$ cat src/rtl/pattern_det_ctrl.sv
// Serial pattern detector: matches a programmable 1..PMAX bit pattern against a
// bit stream, counts matches and stops on an optional target count.
module pattern_det_ctrl #(
  parameter int PMAX = 8,
  parameter int CW   = 8
) (
  input  logic            clk,
  input  logic            clr,
  input  logic            cfg_we,
  input  logic [PMAX-1:0] cfg_pattern,
  input  logic [3:0]      cfg_len,
  input  logic            cfg_overlap,
  input  logic [CW-1:0]   cfg_target,
  input  logic            start,
  input  logic            stop,
  input  logic            in,
  input  logic            in_valid,
  output logic            out,
  output logic            busy,
  output logic            done,
  output logic [CW-1:0]   match_cnt,
  output logic            err
);

  typedef enum logic [1:0] {
    IDLE  = 2'd0,
    ARMED = 2'd1,
    RUN   = 2'd2,
    DONE  = 2'd3
  } state_t;

  localparam logic [3:0]      PMAX_L      = 4'(PMAX);
  localparam logic [PMAX-1:0] DEF_PATTERN = PMAX'(3'b101);

  state_t          state_r;
  logic [PMAX-1:0] pattern_r;
  logic [PMAX-1:0] hist_r;
  logic [3:0]      len_r;
  logic [3:0]      fill_r;
  logic            overlap_r;
  logic [CW-1:0]   target_r;
  logic [CW-1:0]   match_cnt_r;
  logic            out_r;
  logic            busy_r;
  logic            done_r;
  logic            err_r;

  logic            cfg_legal_s;
  logic            accept_s;
  logic [PMAX-1:0] hist_nxt_s;
  logic [3:0]      fill_inc_s;
  logic [PMAX-1:0] mask_s;
  logic            match_s;
  logic [CW-1:0]   cnt_inc_s;
  logic            hit_target_s;

  // Low 'len' bits set; selects the live part of pattern and history.
  function automatic logic [PMAX-1:0] len_mask(input logic [3:0] len);
    logic [PMAX-1:0] m;
    m = {PMAX{1'b0}};
    for (int i = 0; i < PMAX; i++) begin
      m[i] = (i < int'(len));
    end
    return m;
  endfunction

  // Match is judged on the history as it will be after the bit is accepted.
  always_comb begin
    cfg_legal_s  = (cfg_len != 4'd0) && (cfg_len <= PMAX_L);
    accept_s     = ((state_r == ARMED) || (state_r == RUN)) && in_valid;
    hist_nxt_s   = {hist_r[PMAX-2:0], in};
    fill_inc_s   = (fill_r >= PMAX_L) ? fill_r : fill_r + 4'd1;
    mask_s       = len_mask(len_r);
    match_s      = accept_s && (fill_inc_s >= len_r) &&
                   ((hist_nxt_s & mask_s) == (pattern_r & mask_s));
    cnt_inc_s    = (&match_cnt_r) ? match_cnt_r : match_cnt_r + {{(CW-1){1'b0}}, 1'b1};
    hit_target_s = match_s && (target_r != {CW{1'b0}}) && (cnt_inc_s == target_r);
  end

  // Control FSM, configuration, history and registered outputs.
  always_ff @(posedge clk or posedge clr) begin
    if (clr) begin
      state_r     <= IDLE;
      pattern_r   <= DEF_PATTERN;
      len_r       <= 4'd3;
      overlap_r   <= 1'b1;
      target_r    <= {CW{1'b0}};
      hist_r      <= {PMAX{1'b0}};
      fill_r      <= 4'd0;
      match_cnt_r <= {CW{1'b0}};
      out_r       <= 1'b0;
      busy_r      <= 1'b0;
      done_r      <= 1'b0;
      err_r       <= 1'b0;
    end else begin
      out_r <= match_s;
      err_r <= cfg_we && !((state_r == IDLE) && cfg_legal_s);
      if ((state_r == IDLE) && cfg_we && cfg_legal_s) begin
        pattern_r <= cfg_pattern;
        len_r     <= cfg_len;
        overlap_r <= cfg_overlap;
        target_r  <= cfg_target;
      end
      if (match_s) begin
        match_cnt_r <= cnt_inc_s;
      end
      case (state_r)
        IDLE, DONE: begin
          // stop outranks start; stop itself has no effect here
          if (start && !stop) begin
            match_cnt_r <= {CW{1'b0}};
            hist_r      <= {PMAX{1'b0}};
            fill_r      <= 4'd0;
            state_r     <= ARMED;
            busy_r      <= 1'b1;
            done_r      <= 1'b0;
          end
        end
        ARMED, RUN: begin
          if (accept_s) begin
            hist_r <= hist_nxt_s;
            fill_r <= (match_s && !overlap_r) ? 4'd0 : fill_inc_s;
          end
          if (stop) begin
            state_r <= IDLE;
            busy_r  <= 1'b0;
          end else if (hit_target_s) begin
            state_r <= DONE;
            busy_r  <= 1'b0;
            done_r  <= 1'b1;
          end else if (match_s && !overlap_r) begin
            state_r <= ARMED;
          end else if (accept_s && (fill_inc_s >= len_r)) begin
            state_r <= RUN;
          end
        end
        default: begin
          state_r <= IDLE;
          busy_r  <= 1'b0;
          done_r  <= 1'b0;
        end
      endcase
    end
  end

  assign out       = out_r;
  assign busy      = busy_r;
  assign done      = done_r;
  assign match_cnt = match_cnt_r;
  assign err       = err_r;

endmodule

$ cat config.mk
export PLATFORM = asap7
export DESIGN_NAME = pattern_det_ctrl
export DESIGN_NICKNAME = d
export VERILOG_FILES = /design/src/rtl/pattern_det_ctrl.sv
export SDC_FILE = /design/constraint.sdc
export NUM_CORES = 1
export LEC_CHECK = 0
export ABC_AREA = 1
export BUFFER_PORTS_ARGS = -buffer_cell BUFx2_ASAP7_75t_R
export CAP_MARGIN = 30
export CORE_ASPECT_RATIO = 1.25
export CORE_MARGIN = 3
export CORE_UTILIZATION = 59
export CORNER = WC
export CTS_CLUSTER_SIZE = 10
export DETAILED_ROUTE_END_ITERATION = 6
export GPL_ROUTABILITY_DRIVEN = 0
export PLACE_DENSITY_LB_ADDON = 0.25
export RECOVER_POWER = 50
export SYNTH_ARGS = -nofsm -noshare
export SYNTH_HDL_FRONTEND = slang
export SYNTH_SLANG_ARGS = --single-unit
$ cat constraint.sdc
# times in ps, capacitances in fF
create_clock -name clk -period 650 [get_ports clk]
set_clock_uncertainty 15 [all_clocks]
set_input_delay 32.5 -clock clk [delete_from_list [all_inputs] [get_ports clk]]
set_output_delay 32.5 -clock clk [all_outputs]
set_load 10 [all_outputs]
$ cat asap7_excerpts/config.mk
# Some lines of asap7/config.mk
# The design's config.mk overrides what is set with ?=.
export DONT_USE_CELLS          = *x1p*_ASAP7* *xp*_ASAP7*
export DONT_USE_CELLS          += SDF* ICG*
export IO_PLACER_H             ?= M4
export IO_PLACER_V             ?= M5
export MIN_ROUTING_LAYER       ?= M2
export MIN_CLK_ROUTING_LAYER   ?= M4
export MAX_ROUTING_LAYER       ?= M7
$ cat asap7_excerpts/tech.lef
# Some lines of asap7/lef/asap7_tech_1x_201209.lef
LAYER M1
  TYPE ROUTING ;
  DIRECTION VERTICAL ;
  PITCH 0.036 ;
  WIDTH 0.018 ;
END M1
LAYER M2
  TYPE ROUTING ;
  DIRECTION HORIZONTAL ;
  WIDTH 0.018 ;
  PITCH 0.045 0.036 ;
END M2
LAYER M3
  TYPE ROUTING ;
  DIRECTION VERTICAL ;
  PITCH 0.036 ;
  WIDTH 0.018 ;
END M3
LAYER M4
  TYPE ROUTING ;
  DIRECTION HORIZONTAL ;
  PITCH 0.048 ;
  WIDTH 0.024 ;
END M4
LAYER M5
  TYPE ROUTING ;
  DIRECTION VERTICAL ;
  PITCH 0.048 ;
  WIDTH 0.024 ;
END M5
LAYER M6
  TYPE ROUTING ;
  DIRECTION HORIZONTAL ;
  PITCH 0.064 ;
  WIDTH 0.032 ;
END M6
LAYER M7
  TYPE ROUTING ;
  DIRECTION VERTICAL ;
  PITCH 0.064 ;
  WIDTH 0.032 ;
  TYPE ROUTING ;
  DIRECTION VERTICAL ;
END M7
# Some lines of asap7/lef/asap7sc7p5t_28_R_1x_220121a.lef
SITE asap7sc7p5t
  CLASS CORE ;
  SIZE 0.054 BY 0.270 ;
END asap7sc7p5t
$ cat asap7_excerpts/setRC.tcl
# Some lines of asap7/setRC.tcl
# Resistance in kohm and capacitance in fF, per um of wire. Final timing uses extracted values instead.
set_layer_rc -layer M2 -resistance 4.62311E-02 -capacitance 1.84542E-01
set_layer_rc -layer M3 -resistance 3.63251E-02 -capacitance 1.53955E-01
set_layer_rc -layer M4 -resistance 2.03083E-02 -capacitance 1.89434E-01
set_layer_rc -layer M5 -resistance 1.93005E-02 -capacitance 1.71593E-01
set_layer_rc -layer M6 -resistance 1.18619E-02 -capacitance 1.76146E-01
set_layer_rc -layer M7 -resistance 1.25311E-02 -capacitance 1.47030E-01
set_wire_rc -signal -resistance 3.23151E-02 -capacitance 1.73323E-01
set_wire_rc -clock -resistance 5.13971E-02 -capacitance 1.44549E-01
$ cat asap7_excerpts/cells.lib
/* Parts of the Liberty data used for synthesis and timing (excerpt, values as in the source). It
   holds, for a selection of cell families, the type with the most instances after synthesis of the
   first run. It also covers part of the worst setup path after synthesis of the first run. Some of
   that path's arcs have their delay table, in full. The other tables are samples, cut to their
   first index points. Units and nominal conditions, the same in each file, are given once. Other
   cells, attributes and tables are omitted. */
/* asap7/lib/NLDM/asap7sc7p5t_INVBUF_RVT_SS_nldm_220122.lib.gz */
library (asap7sc7p5t_INVBUF_RVT_SS_nldm_211120) {
  delay_model : table_lookup;
  capacitive_load_unit (1,ff);
  leakage_power_unit : "1pW";
  time_unit : "1ps";
  voltage_unit : "1V";
  nom_temperature : 100;
  nom_voltage : 0.63;
  operating_conditions (PVT_0P63V_100C) {
    process : 1;
    temperature : 100;
    voltage : 0.63;
  }
  cell (INVx1_ASAP7_75t_R) {
    area : 0.04374;
    leakage_power () {
      value : 707.158;
    }
    pin (Y) {
      direction : output;
      function : "!A";
    }
    pin (A) {
      direction : input;
      capacitance : 0.578766;
      rise_capacitance : 0.578766;
      fall_capacitance : 0.578112;
    }
  }
}
/* asap7/lib/NLDM/asap7sc7p5t_SEQ_RVT_SS_nldm_220123.lib */
library (asap7sc7p5t_SEQ_RVT_SS_nldm_220123) {
  lu_table_template (delay_template_7x7) {
    variable_1 : input_net_transition;
    variable_2 : total_output_net_capacitance;
  }
  power_lut_template (passive_power_template_7x1) {
    variable_1 : input_transition_time;
  }
  cell (DFFASRHQNx1_ASAP7_75t_R) {
    area : 0.37908;
    leakage_power () {
      value : 4004.39;
    }
    pin (QN) {
      direction : output;
      function : "IQN";
      timing () {
        related_pin : "CLK";
        timing_sense : non_unate;
        timing_type : rising_edge;
        cell_fall (delay_template_7x7) {
          index_1 ("5, 10, 20, 40, 80, 160, 320");
          index_2 ("0.72, 1.44, 2.88, 5.76, 11.52, 23.04, 46.08");
          values ( \
            "80.3453, 89.6984, 103.894, 124.444, 157.11, 215.258, 327.35", \
            "82.1774, 91.5516, 105.75, 126.286, 158.988, 217.08, 329.112", \
            "85.879, 95.2297, 109.433, 129.978, 162.66, 220.817, 332.963", \
            "92.7843, 102.134, 116.347, 136.878, 169.595, 227.733, 339.94", \
            "103.8, 113.186, 127.4, 147.952, 180.674, 238.76, 350.848", \
            "119.48, 128.851, 143.06, 163.615, 196.357, 254.443, 366.515", \
            "141.763, 151.05, 165.217, 185.76, 218.484, 276.574, 388.898" \
          );
        }
      }
    }
    pin (CLK) {
      direction : input;
      capacitance : 0.433982;
      rise_capacitance : 0.433982;
      fall_capacitance : 0.433396;
      internal_power () {
        when : "(!D * !RESETN * !SETN * !QN)";
        rise_power (passive_power_template_7x1) {
          index_1 ("5, 10");
          values ( \
            "0.212268, 0.210696" \
          );
        }
      }
    }
    pin (D) {
      direction : input;
      capacitance : 0.527811;
      rise_capacitance : 0.527811;
      fall_capacitance : 0.521693;
    }
    pin (RESETN) {
      direction : input;
      capacitance : 0.704025;
      rise_capacitance : 0.704025;
      fall_capacitance : 0.701066;
    }
    pin (SETN) {
      direction : input;
      capacitance : 1.02641;
      rise_capacitance : 1.02641;
      fall_capacitance : 1.0259;
    }
    ff (IQN,IQNN) {
      clear : "!SETN";
      clocked_on : "CLK";
      next_state : "!D";
      preset : "!RESETN";
    }
  }
}
/* asap7/lib/NLDM/asap7sc7p5t_SIMPLE_RVT_SS_nldm_211120.lib.gz */
library (asap7sc7p5t_SIMPLE_RVT_SS_nldm_211120) {
  lu_table_template (delay_template_7x7_x1) {
    variable_1 : input_net_transition;
    variable_2 : total_output_net_capacitance;
  }
  power_lut_template (power_template_7x7_x1) {
    variable_1 : input_transition_time;
    variable_2 : total_output_net_capacitance;
  }
  cell (NAND2x1_ASAP7_75t_R) {
    area : 0.08748;
    pin (Y) {
      direction : output;
      function : "(!A) + (!B)";
      timing () {
        related_pin : "B";
        timing_sense : negative_unate;
        timing_type : combinational;
        cell_rise (delay_template_7x7_x1) {
          index_1 ("5, 10, 20, 40, 80, 160, 320");
          index_2 ("0.72, 1.44, 2.88, 5.76, 11.52, 23.04, 46.08");
          values ( \
            "12.3744, 17.2705, 26.6898, 45.2205, 82.0822, 155.694, 302.851", \
            "13.9611, 18.9133, 28.3629, 46.9443, 83.8282, 157.491, 304.64", \
            "17.548, 22.3197, 31.8669, 50.5575, 87.4359, 161.049, 308.168", \
            "23.1055, 29.3877, 39.2225, 57.8283, 94.6082, 168.332, 315.63", \
            "30.7731, 39.3122, 52.6255, 72.7843, 109.539, 182.741, 330.503", \
            "41.2719, 53.0757, 71.5333, 99.1841, 140.36, 213.306, 360.3", \
            "56.4957, 71.9807, 96.7436, 134.789, 192.036, 275.345, 422.132" \
          );
        }
      }
    }
    pin (A) {
      direction : input;
      capacitance : 0.924899;
      rise_capacitance : 0.924899;
      fall_capacitance : 0.89242;
    }
    pin (B) {
      direction : input;
      capacitance : 0.924444;
      rise_capacitance : 0.924352;
      fall_capacitance : 0.924444;
    }
  }
  cell (NOR2x1_ASAP7_75t_R) {
    area : 0.08748;
    leakage_power () {
      value : 1352.53;
    }
    pin (Y) {
      direction : output;
      function : "(!A * !B)";
      internal_power () {
        related_pin : "B";
        rise_power (power_template_7x7_x1) {
          index_1 ("5, 10");
          index_2 ("0.72, 1.44");
          values ( \
            "0.179063, 0.181669", \
            "0.174262, 0.177388" \
          );
        }
      }
    }
    pin (A) {
      direction : input;
      capacitance : 0.940205;
      rise_capacitance : 0.913092;
      fall_capacitance : 0.940205;
    }
    pin (B) {
      direction : input;
      capacitance : 0.955654;
      rise_capacitance : 0.955654;
      fall_capacitance : 0.953931;
    }
  }
}
# == Use of the excerpt's cells after synthesis of the first run ==
# synth_cells_by_type
cell_type,n,total_area_um2
INVx1,59,2.581
DFFASRHQNx1,46,17.438
NOR2x1,41,3.587
NAND2x1,34,2.974
types not in the excerpt (20),160,18.181
all cells,340,44.761

# == Slew, load and delay along the worst setup path after synthesis of the first run ==
# Ideal clock, no wire load.
# synth_path_start
path_type,register to register
launch_clock_arrival_ps,0.0
# synth_path_arcs
cell_type,arc,edges,in_slew_ps,fanout,output_load_fF,arc_delay_ps
DFFASRHQNx1,CLK to QN,rise to fall,0.0,3,2.75,100.8
INVx1,A to Y,fall to rise,58.7,4,12.38,104.7
NOR2x1,A to Y,rise to fall,180.5,4,3.63,78.1
INVx1,A to Y,fall to rise,81.3,2,2.24,44.0
NAND3x1,C to Y,rise to fall,52.9,1,0.89,22.3
NAND2x1,A to Y,fall to rise,26.6,1,0.91,23.9
NOR2x1,A to Y,rise to fall,26.6,1,1.13,21.7
NAND3x1,B to Y,fall to rise,22.1,1,1.03,25.7
OAI21x1,A1 to Y,rise to fall,34.2,2,1.39,20.6
AOI21x1,A2 to Y,fall to rise,26.7,2,1.85,27.7
NAND2x1,B to Y,rise to fall,40.1,1,0.92,19.1
NAND2x1,B to Y,fall to rise,20.8,1,0.53,16.5
# synth_path_end
t_arrival_ps,504.9
required_time_ps,599.0
slack_ps,94.1

==> impl_metrics.env, run 1 <==
export IMPL_whs_ps=15.1
export IMPL_dieHeight_microns=15.7
export IMPL_slew_limit_headroom_pct=-28.2
export IMPL_synth_seq_cells=46
export IMPL_drc_errors=0
export IMPL_cts_root_buf="BUFx2_ASAP7_75t_R"
export IMPL_clk_pin_slew_worst_paths_ps=68
export IMPL_yosysUniqueCellTypes=24
export IMPL_ys_warnings_count=1
export IMPL_path_cells="NAND2x1 -> XOR2x2 -> OAI21x1 -> NAND2x1 -> OAI21x1 -> NOR2x2 -> INVx1 -> OA21x2 -> OA21x2"
export IMPL_start_util_pct=61.3
export IMPL_pin_count=40
export IMPL_vias=3369
export IMPL_cp_data_arrival_time_ps=629
export IMPL_timing_critical_path_fanout_max=14
export IMPL_power_total_mw=0.402
export IMPL_failed_checks="slew limit"
export IMPL_regToRegEndpoint="match_cnt[0]$_DFF_PP0_"
export IMPL_grt_start_max_net_pins=30
export IMPL_cell_total_after_placement=485
export IMPL_worst_endpoint_required_ps=697
export IMPL_grt_setup_unrepaired="no"
export IMPL_leading_cell_types_in_the_layout_fill_and_taps_excluded="115 x BUFx2_ASAP7_75t_R, 59 x INVx1_ASAP7_75t_R, 46 x DFFASRHQNx1_ASAP7_75t_R, 46 x TIEHIx1_ASAP7_75t_R, 41 x NOR2x1_ASAP7_75t_R"
export IMPL_insertedDiodeCount=0
export IMPL_dpl_instance_area_sq_um=50.8
export IMPL_drt_iter0_markers=50
export IMPL_run_status="finished, violations left"
export IMPL_design_final_nets=518
export IMPL_hold_end="busy$_DFFE_PP0P_"
export IMPL_wl_per_cell_microns=1.71
export IMPL_fp_dieW_microns=13.8
export IMPL_syn_instance_count=340
export IMPL_syn_to_final_growth_pct=26.2
export IMPL_post_dp_hpwl_microns=730
export IMPL_firstDrtPassIters=3
export IMPL_setup_tns_final_ps=0
export IMPL_clock_latency_ps=87
export IMPL_timing_final_hold_violations=0
export IMPL_layout_min_cycle_time_ps=582
export IMPL_postRouteAntennaNets=0
export IMPL_mostFrequentLayoutCell="BUFx2_ASAP7_75t_R"
export IMPL_endpoint_kind="flop"
export IMPL_combined_area_of_the_multi_input_logic_cells_sq_um=23.6
export IMPL_static_power_due_to_leakage_nw=524
export IMPL_drv_slew=30
export IMPL_worstHoldStart="stop"
export IMPL_filler_cell_count=357
export IMPL_layout_worst_path_cycle_share_pct=89.6
export IMPL_cp_slowest_stage_delay_ps=152
export IMPL_r2r_start="fill_r[3]$_DFFE_PP0P_"
export IMPL_post_route_cells_drive_above_1_share_pct=31.0
export IMPL_syn_avg_cell_area_sq_um=0.132
export IMPL_cts_repair_timing_setup_buffer_count=0
export IMPL_grt_first_pass_wirelength_microns=1560
export IMPL_reg2reg_depth=9
export IMPL_seqCellArea_sq_um=17.4
export IMPL_maxClockFrequency_mhz=1720
export IMPL_tritoncts_num_buffers=5
export IMPL_synth_cell_area_sq_um=44.8
export IMPL_clkSinkCount=46
export IMPL_hold_path_cell_count=6
export IMPL_cts_tree="done"
export IMPL_groute_usage_overall_pct=5.42
export IMPL_drv_max_cap_violation_count=0
export IMPL_route_final_wire_length_microns=961
export IMPL_grt_overflow_total=0
export IMPL_cts_buffer_depth=2
export IMPL_worst_setup_path_type="flop to flop"
export IMPL_final_area_sq_um=56.5
export IMPL_die_footprint_sq_um=217
export IMPL_buffer_ports_inserted=39
export IMPL_worst_path_slowest_cell="DFFASRHQNx1_ASAP7_75t_R"
export IMPL_h_tree_depth=2
export IMPL_power_density_mw_per_mm2=7120
export IMPL_timing_hold_worst_class="input pin to flop"
export IMPL_synth_sequential_area_ratio_pct=39.0
export IMPL_rrSetupSlack_ps=68
export IMPL_grt_pass1_vias=3279
export IMPL_finalNonFillerCells=561
export IMPL_route_detailed_vias_per_inst=6.01
export IMPL_rows=35
export IMPL_worst_pin_slew_ps=410
export IMPL_floorplan_core_area_sq_um=73.0
export IMPL_cp_start_kind="flop"
export IMPL_setup_viol_count_final=0
export IMPL_worst_ir_drop_on_vdd_v=0.00198
## critical path: cells and delay by family (launching register included)
kind | cells | cell delay [ps]
flops | 1 | 152
compound gates | 4 | 151
xor+xnor | 1 | 53
simple gates | 3 | 122
buf+inv | 1 | 63
## metal layers
metal	GRT usage [%]	up-vias	wire, microns	part of all wire [%]
M2	10.0	1835	314	33
M6	0	0	0	0
M5	1.83	0	43	4.5
M1	-	1334	-	-
M7	0	-	0	0
M3	12.3	170	518	54
M4	1.88	30	84	8.7
## final cells by class
class / count / area share [%]
multi-input cells: 222 / 41.8
clock buffers: 6 / 1.01
clock inverters: 2 / 0.336
repair buffers: 110 / 14.2
flip-flops and latches: 46 / 30.9
well taps: 70 / 3.61
inverters: 59 / 4.57
tie cells: 46 / 3.56
## stage by stage
stage	util, %	setup WS [ps]
global route	77.4	49.9
detailed placement	69.6	79.2
finish	77.4	67.8
global placement	69.6	90.5
floorplan	-	94.1
CTS	77.1	67.6
## flip-flops by register name, indices dropped and copies added (netlist names), 2 cells and up
register / count
match_cnt: 8
pattern_r: 8
target_r: 8
hist_r: 7
fill_r: 4
len_r: 4
state_r: 2
## logic make-up after synthesis
kind of cell           count (synthesis)  share of synthesized area [%]
other                                  1                         0.0977
AND/OR/NAND/NOR                      109                           23.6
AO/OA/AOI/OAI                         98                           23.8
XOR/XNOR                              15                           5.37
flip-flops                            46                           39.0
buffers and inverters                 71                           8.18
## Yosys cell counts
cell	instances	area share (%)
AO22x1_ASAP7_75t_R	10	2.9
OA211x2_ASAP7_75t_R	2	0.52
AOI21x1_ASAP7_75t_R	22	5.7
BUFx3_ASAP7_75t_R	4	0.78
AOI211x1_ASAP7_75t_R	1	0.39
AND3x1_ASAP7_75t_R	11	2.1
AO21x1_ASAP7_75t_R	31	6.1
INVx1_ASAP7_75t_R	59	5.8
TIEHIx1_ASAP7_75t_R	1	0.098
OAI21x1_ASAP7_75t_R	27	7.0
BUFx6f_ASAP7_75t_R	2	0.65
NOR2x2_ASAP7_75t_R	3	0.98
NOR3x1_ASAP7_75t_R	5	1.8
OA21x2_ASAP7_75t_R	5	1.1
XOR2x2_ASAP7_75t_R	10	3.6
NAND2x2_ASAP7_75t_R	2	0.65
BUFx2_ASAP7_75t_R	6	0.98
XNOR2x2_ASAP7_75t_R	5	1.8
NOR2x1_ASAP7_75t_R	41	8.0
NAND2x1_ASAP7_75t_R	34	6.6
OR3x1_ASAP7_75t_R	1	0.20
AND2x2_ASAP7_75t_R	7	1.4
NAND3x1_ASAP7_75t_R	5	1.8
DFFASRHQNx1_ASAP7_75t_R	46	39
## worst max path at each step
| stage | to | start | depth (start not counted) | slack [ps] |
|---|---|---|---|---|
| 2_1_floorplan | state_r[0]$_DFFE_PP0P_ | match_cnt[2]$_DFF_PP0_ | 11 | 94 |
| 3_3_place_gp | match_cnt[0]$_DFF_PP0_ | fill_r[3]$_DFFE_PP0P_ | 9 | 91 |
| 3_5_place_dp | match_cnt[0]$_DFF_PP0_ | fill_r[3]$_DFFE_PP0P_ | 9 | 79 |
| 4_1_cts | match_cnt[0]$_DFF_PP0_ | fill_r[3]$_DFFE_PP0P_ | 9 | 68 |
| 5_1_grt | match_cnt[0]$_DFF_PP0_ | fill_r[3]$_DFFE_PP0P_ | 9 | 50 |
| 6_report | match_cnt[0]$_DFF_PP0_ | fill_r[3]$_DFFE_PP0P_ | 9 | 68 |
## repair_timing
item                                   CTS  global route
gates resized for setup                  0             0
endpoints found under the hold margin   55             7
hold buffers                            65             3
## power by group
group          leakage (nW)  internal (mW)  switching [mW]
registers              97.3         0.0955          0.0337
logic                   415          0.103           0.134
clock network          12.1         0.0129          0.0226
(Power assumes the default switching activity.)
==> run 2, diff against run 1 <==
CORE_UTILIZATION = 40   (was 59)
==> run 2 against run 1 <==
Net effect:
- combinational power down 5%
- critical path type unchanged
- critical endpoint unchanged
- first-iteration DRC count increased by 60%
- die area increased by 27%
- critical path depth unchanged
- global-route usage down 1.4 points
- hold slack got worse by 11 ps
- largest cell class unchanged
- sequential cell count unchanged
- clock power is essentially flat
- non-clock buffer count shrank 26
- register-to-register slack better by 4 ps
- the flow still finishes with violations (slew limit)
- maximum frequency up 0.65%
- clock-buffer cell count is the same
==> impl_metrics.env, run 2 (synthesis results as in run 1) <==
export IMPL_m4WireLength_microns=85
export IMPL_floorplan_core_area_sq_um=107
export IMPL_mostFrequentLayoutCell="BUFx2_ASAP7_75t_R"
export IMPL_rows=42
export IMPL_cp_data_arrival_time_ps=622
export IMPL_grt_overflow_total=0
export IMPL_worst_ir_drop_on_vdd_v=0.00303
export IMPL_static_power_due_to_leakage_nw=497
export IMPL_cts_buffer_depth=2
export IMPL_worst_setup_path_type="flop to flop"
export IMPL_drv_slew=30
export IMPL_crit_cells=9
export IMPL_grt_pass1_vias=3029
export IMPL_post_route_cells_drive_above_1_share_pct=27.1
export IMPL_failed_checks="slew limit"
export IMPL_maxClockFrequency_mhz=1730
export IMPL_cts_tree="done"
export IMPL_pin_count=40
export IMPL_layout_min_cycle_time_ps=578
export IMPL_timing_critical_path_fanout_max=14
export IMPL_buffer_ports_inserted=39
export IMPL_syn_to_final_growth_pct=22.8
export IMPL_dieHeight_microns=17.8
export IMPL_start_util_pct=42.0
export IMPL_hold_end="busy$_DFFE_PP0P_"
export IMPL_postRouteAntennaNets=0
export IMPL_routedLengthm2_microns=343
export IMPL_filler_cell_count=586
export IMPL_fp_dieW_microns=15.5
export IMPL_path_cells="NAND2x1 -> XOR2x2 -> AOI21x1 -> NAND2x1 -> OAI21x1 -> NOR2x2 -> INVx1 -> OA21x2 -> OA21x2"
export IMPL_rrSetupSlack_ps=72
export IMPL_design_final_nets=492
export IMPL_clock_latency_ps=84
export IMPL_r2r_start="fill_r[3]$_DFFE_PP0P_"
export IMPL_layout_core_utilization_pct=51.6
export IMPL_die_footprint_sq_um=276
export IMPL_cp_buffers_inverters=1
export IMPL_drc_errors=0
export IMPL_route_detailed_vias_per_inst=5.82
export IMPL_setup_viol_count_final=0
export IMPL_hold_path_cell_count=5
export IMPL_worstHoldStart="stop"
export IMPL_detailroute_wirelength_m3_microns=448
export IMPL_insertedDiodeCount=0
export IMPL_firstDrtPassIters=4
export IMPL_grt_first_pass_wirelength_microns=1470
export IMPL_cp_start_kind="flop"
export IMPL_cts_root_buf="BUFx4_ASAP7_75t_R"
export IMPL_regToRegEndpoint="match_cnt[0]$_DFF_PP0_"
export IMPL_grt_start_max_net_pins=30
export IMPL_drt_iter0_markers=80
export IMPL_worst_pin_slew_ps=410
export IMPL_worst_endpoint_required_ps=693
export IMPL_post_dp_hpwl_microns=732
export IMPL_clk_pin_slew_worst_paths_ps=41
export IMPL_worst_path_slowest_cell="DFFASRHQNx1_ASAP7_75t_R"
export IMPL_groute_usage_overall_pct=4.01
export IMPL_slew_limit_headroom_pct=-28.1
export IMPL_reg2reg_depth=9
export IMPL_crit_family="compound AO/OA/AOI/OAI gates"
export IMPL_drv_max_cap_violation_count=0
export IMPL_layout_worst_path_cycle_share_pct=89.0
export IMPL_clkSinkCount=46
export IMPL_route_final_wire_length_microns=921
export IMPL_grt_setup_unrepaired="no"
export IMPL_setup_tns_final_ps=0
export IMPL_detailedPlace_worstSlack_ps=77.0
export IMPL_h_tree_depth=2
export IMPL_vias=3196
export IMPL_tritoncts_num_buffers=5
export IMPL_worst_setup_path_start="fill_r[3]$_DFFE_PP0P_"
export IMPL_timing_final_hold_violations=0
export IMPL_wl_per_cell_microns=1.68
export IMPL_cts_repair_timing_setup_buffer_count=0
export IMPL_run_status="finished, violations left"
export IMPL_timing_hold_worst_class="input pin to flop"
export IMPL_whs_ps=3.90
export IMPL_cp_slowest_stage_delay_ps=144
export IMPL_fin_ws_ps=71.5
export IMPL_leading_cell_types_in_the_layout_fill_and_taps_excluded="85 x BUFx2_ASAP7_75t_R, 59 x INVx1_ASAP7_75t_R, 46 x DFFASRHQNx1_ASAP7_75t_R, 46 x TIEHIx1_ASAP7_75t_R, 41 x NOR2x1_ASAP7_75t_R"
export IMPL_endpoint_kind="flop"
export IMPL_power_density_mw_per_mm2=7070
run 2: cell count changes in the layout (fill, tap and decap cells not counted):
cell,change
BUFx10_ASAP7_75t_R,-1
BUFx2_ASAP7_75t_R,-30
BUFx4_ASAP7_75t_R,+5
INVx4_ASAP7_75t_R,+1
INVx6_ASAP7_75t_R,-1
run 2: timing repair:
action                    CTS  global route
resized for setup           0             0
hold endpoints to repair   47             0
hold buffers               43             0
run 2: report_power, final:
group | leakage, nW | total (mW) | switching (mW) | internal, mW
combinational | 388 | 0.226 | 0.131 | 0.0948
sequential | 97.3 | 0.128 | 0.0319 | 0.0955
clock | 11.7 | 0.0352 | 0.0219 | 0.0132
run 2: worst max-delay path by stage:
stage | to | slack (ps)
after floorplan | state_r[0]$_DFFE_PP0P_ | 94
after global placement | match_cnt[0]$_DFF_PP0_ | 87
after detailed placement | match_cnt[0]$_DFF_PP0_ | 77
after CTS | match_cnt[0]$_DFF_PP0_ | 70
after global routing | match_cnt[0]$_DFF_PP0_ | 48
final | match_cnt[0]$_DFF_PP0_ | 72
run 2: layout make-up:
class                   count  area (sq um)  share of cell area (%)
repair buffers             84          6.12                    11.1
flip-flops and latches     46          17.4                    31.7
tie cells                  46          2.01                    3.66
clock buffers               6         0.583                    1.06
well taps                  84          2.45                    4.46
inverters                  59          2.58                    4.69
clock inverters             2         0.160                   0.292
multi-input cells         222          23.6                    43.0
run 2: routing by layer:
metal	track usage, %	up-vias	part of all wire [%]
M5	1.48	0	4.7
M7	0	-	0
M2	8.07	1760	37
M6	0	0	0
M4	1.88	30	9.2
M1	-	1282	-
M3	8.10	124	49
run 2: tightest hold or removal path, stage by stage:
cell and delay [ps]:
BUFx2_ASAP7_75t_R 22, NOR2x1_ASAP7_75t_R 21, OAI21x1_ASAP7_75t_R 17, AO21x1_ASAP7_75t_R 27, NAND2x1_ASAP7_75t_R 11
run 2: stage by stage:
stage | power (mW) | instances | area, sq um
5_1_grt | 0.406 | 549 | 55.0
6_report | 0.389 | 549 | 55.0
2_1_floorplan | 0.328 | 385 | 46.7
3_3_place_gp | 0.351 | 498 | 51.1
3_5_place_dp | 0.352 | 498 | 51.1
4_1_cts | 0.391 | 549 | 55.0
==> run 3, diff against run 2 <==
ABC_AREA = default   (was 1)
==> run 3 against run 2 <==
Net effect:
- the run now ends clean
- die area shrank 3.3%
- first-iteration DRC count grew 26%
- clock power grew 20%
==> impl_metrics.env, run 3 <==
export IMPL_run_status="finished, final reports clean"
export IMPL_synth_largest_area_cell="DFFASRHQNx1_ASAP7_75t_R"
export IMPL_timing_hold_worst_class="input pin to flop"
export IMPL_tritoncts_num_buffers=5
export IMPL_design_final_nets=451
export IMPL_post_dp_hpwl_microns=703
export IMPL_worstHoldStart="stop"
export IMPL_cell_total_after_placement=447
export IMPL_ys_warnings_count=1
export IMPL_start_util_pct=41.8
export IMPL_syn_avg_cell_area_sq_um=0.142
export IMPL_cp_slowest_stage_delay_ps=145
export IMPL_drc_errors=0
export IMPL_pin_count=40
export IMPL_layout_core_utilization_pct=51.6
export IMPL_reg2reg_depth=8
export IMPL_worst_ir_drop_on_vdd_v=0.00198
export IMPL_postRouteAntennaNets=0
export IMPL_syn_instance_count=298
export IMPL_buffer_ports_inserted=39
export IMPL_floorplan_core_area_sq_um=102
export IMPL_worst_endpoint_required_ps=695
export IMPL_die_footprint_sq_um=266
export IMPL_setup_tns_final_ps=0
export IMPL_timing_final_hold_violations=0
export IMPL_synth_seq_cells=46
export IMPL_cts_repair_timing_setup_buffer_count=0
export IMPL_endpoint_kind="flop"
export IMPL_clockPowerShare_pct=12.8
export IMPL_rows=41
export IMPL_cts_buffer_depth=2
export IMPL_mostFrequentLayoutCell="BUFx2_ASAP7_75t_R"
export IMPL_drv_slew=0
export IMPL_dieHeight_microns=17.5
export IMPL_h_tree_depth=2
export IMPL_clock_latency_ps=82
export IMPL_synthTopCellsByArea="DFFASRHQNx1_ASAP7_75t_R 41%, OA21x2_ASAP7_75t_R 7.7%, NAND2x1_ASAP7_75t_R 4.5%"
export IMPL_grt_first_pass_wirelength_microns=1420
export IMPL_cts_resized=0
export IMPL_grt_setup_unrepaired="no"
export IMPL_wl_per_cell_microns=1.76
export IMPL_grt_overflow_total=0
export IMPL_synthArstFlopShare_pct=100
export IMPL_grt_pass1_vias=2883
export IMPL_syn_to_final_growth_pct=23.6
export IMPL_sw_frac_of_total_pct=37.3
export IMPL_yosys_cell_count_top_type="DFFASRHQNx1_ASAP7_75t_R"
export IMPL_yosys_most_used_dff="DFFASRHQNx1_ASAP7_75t_R"
export IMPL_seqCellArea_sq_um=17.4
export IMPL_cts_root_buf="BUFx4_ASAP7_75t_R"
export IMPL_yosys_top_cells_count="46 x DFFASRHQNx1_ASAP7_75t_R, 34 x INVx1_ASAP7_75t_R, 32 x OA21x2_ASAP7_75t_R"
export IMPL_worst_setup_path_type="flop to flop"
export IMPL_filler_cell_count=543
export IMPL_vias=3133
export IMPL_timing_critical_path_fanout_max=9
export IMPL_layout_worst_path_cycle_share_pct=91.0
export IMPL_finalNonFillerCells=506
export IMPL_setup_viol_count_final=0
export IMPL_clk_pin_slew_worst_paths_ps=40
export IMPL_insertedDiodeCount=0
export IMPL_static_power_due_to_leakage_nw=514
export IMPL_hold_end="busy$_DFFE_PP0P_"
export IMPL_layout_min_cycle_time_ps=592
export IMPL_cp_start_kind="flop"
export IMPL_synth_sequential_area_ratio_pct=41.1
export IMPL_clkSinkCount=46
export IMPL_drv_max_cap_violation_count=0
export IMPL_whs_ps=3.08
export IMPL_firstDrtPassIters=3
export IMPL_sequential_cell_fraction_of_total_power_pct=37.8
export IMPL_netSwitchingPower_mw=0.123
export IMPL_path_cells="NOR2x1 -> AND3x1 -> OA21x2 -> OA31x2 -> AND4x1 -> BUFx2 -> OA211x2 -> OA21x2"
export IMPL_fp_dieW_microns=15.2
export IMPL_combined_area_of_the_multi_input_logic_cells_sq_um=21.0
export IMPL_drt_iter0_markers=101
export IMPL_power_density_mw_per_mm2=6300
export IMPL_portion_of_synthesized_cell_area_occupied_by_the_leading_cell_type_pct=41.1
export IMPL_slew_limit_headroom_pct=19.4
export IMPL_groute_usage_overall_pct=4.05
export IMPL_post_route_cells_drive_above_1_share_pct=43.2
export IMPL_cp_data_arrival_time_ps=637
export IMPL_rrSetupSlack_ps=58
export IMPL_route_final_wire_length_microns=890
export IMPL_route_detailed_vias_per_inst=6.19
export IMPL_grt_start_max_net_pins=30
export IMPL_synth_cell_area_sq_um=42.4
export IMPL_leading_cell_types_in_the_layout_fill_and_taps_excluded="97 x BUFx2_ASAP7_75t_R, 46 x DFFASRHQNx1_ASAP7_75t_R, 46 x TIEHIx1_ASAP7_75t_R"
export IMPL_internal_power_mw=0.207
export IMPL_r2r_start="fill_r[1]$_DFFE_PP0P_"
export IMPL_maxClockFrequency_mhz=1690
export IMPL_share_comb_of_total_power_pct=49.4
export IMPL_hold_path_cell_count=4
export IMPL_yosysUniqueCellTypes=33
export IMPL_worst_path_slowest_cell="DFFASRHQNx1_ASAP7_75t_R"
export IMPL_crit_path_frequent_cell="OA21x2_ASAP7_75t_R"
export IMPL_cts_tree="done"
export IMPL_worst_pin_slew_ps=258
export IMPL_regToRegEndpoint="match_cnt[6]$_DFF_PP0_"
run 3: cell types whose count changed after synthesis, moves of 9 or more:
cell                 before  now
AO21x1_ASAP7_75t_R       31   20
NAND2x1_ASAP7_75t_R      34   22
OA211x2_ASAP7_75t_R       2   13
AO22x1_ASAP7_75t_R       10    0
INVx1_ASAP7_75t_R        59   34
AOI21x1_ASAP7_75t_R      22    9
OA21x2_ASAP7_75t_R        5   32
OR3x1_ASAP7_75t_R         1   10
OAI21x1_ASAP7_75t_R      27    3
NOR2x1_ASAP7_75t_R       41   11
run 3: power by group through the flow:
| stage | combinational [mW] | sequential, mW | clock (mW) |
|---|---|---|---|
| finish | 0.163 | 0.125 | 0.0424 |
| floorplan | 0.158 | 0.116 | 0 |
| CTS | 0.163 | 0.125 | 0.0435 |
| global placement | 0.157 | 0.126 | 0 |
| detailed placement | 0.158 | 0.127 | 0 |
| global route | 0.172 | 0.127 | 0.0448 |
run 3: logic make-up (layout without fill, tap and decap cells):
group / count (synthesis) / count (layout) / share of synthesized area, %
xor gates and xnor gates: 19 / 19 / 7.25
AOI/OAI and AO/OA: 96 / 96 / 25.3
and+or+nand+nor: 77 / 77 / 16.9
other: 1 / 46 / 0.103
buffers and inverters: 59 / 140 / 9.35
DFF: 46 / 46 / 41.1
run 3: worst max path at each step:
stage,end,slack [ps],start
after floorplan,state_r[0]$_DFFE_PP0P_,74,match_cnt[6]$_DFF_PP0_
after global placement,fill_r[0]$_DFFE_PP0P_,73,len_r[1]$_DFFE_PP1P_
after detailed placement,match_cnt[6]$_DFF_PP0_,64,fill_r[1]$_DFFE_PP0P_
after CTS,fill_r[2]$_DFFE_PP0P_,62,len_r[1]$_DFFE_PP1P_
after global routing,fill_r[2]$_DFFE_PP0P_,41,len_r[1]$_DFFE_PP1P_
final,match_cnt[6]$_DFF_PP0_,58,fill_r[1]$_DFFE_PP0P_
run 3: cell type report:
| type | instances | share of cell area (%) |
|---|---|---|
| clock inverters | 1 | 0.139 |
| repair buffers | 98 | 13.6 |
| well taps | 82 | 4.56 |
| flip-flops and latches | 46 | 33.2 |
| multi-input cells | 192 | 40.0 |
| tie cells | 46 | 3.84 |
| inverters | 34 | 2.83 |
| clock buffers | 7 | 1.75 |
run 3: per-stage QoR:
step                power [mW]  setup slack, ps  instance area (sq um)
floorplan                0.274             73.8                   44.4
global placement         0.284             73.4                   47.8
detailed placement       0.285             63.8                   47.8
CTS                      0.332             62.0                   52.5
global route             0.344             40.8                   52.5
finish                   0.331             58.4                   52.5
run 3: layer usage:
metal / track usage (%) / routed length, microns / vias up
M1: - / - / 1215
M2: 8.60 / 337 / 1744
M3: 8.06 / 428 / 149
M4: 1.88 / 86 / 25
M5: 1.21 / 37 / 0
M6: 0 / 0 / 0
M7: 0 / 0 / -
run 3: worst max-delay path, delay by kind of cell, from the launching register on:
kind | cells | cell delay (ps)
AOI/OAI and AO/OA | 4 | 157
and+or+nand+nor | 3 | 180
buffers and inverters | 1 | 70
DFF | 1 | 145
run 3: timing repair:
item,4_1_cts,5_1_grt
hold endpoints to repair,42,0
endpoints found under the setup margin,0,0
hold buffers,51,0
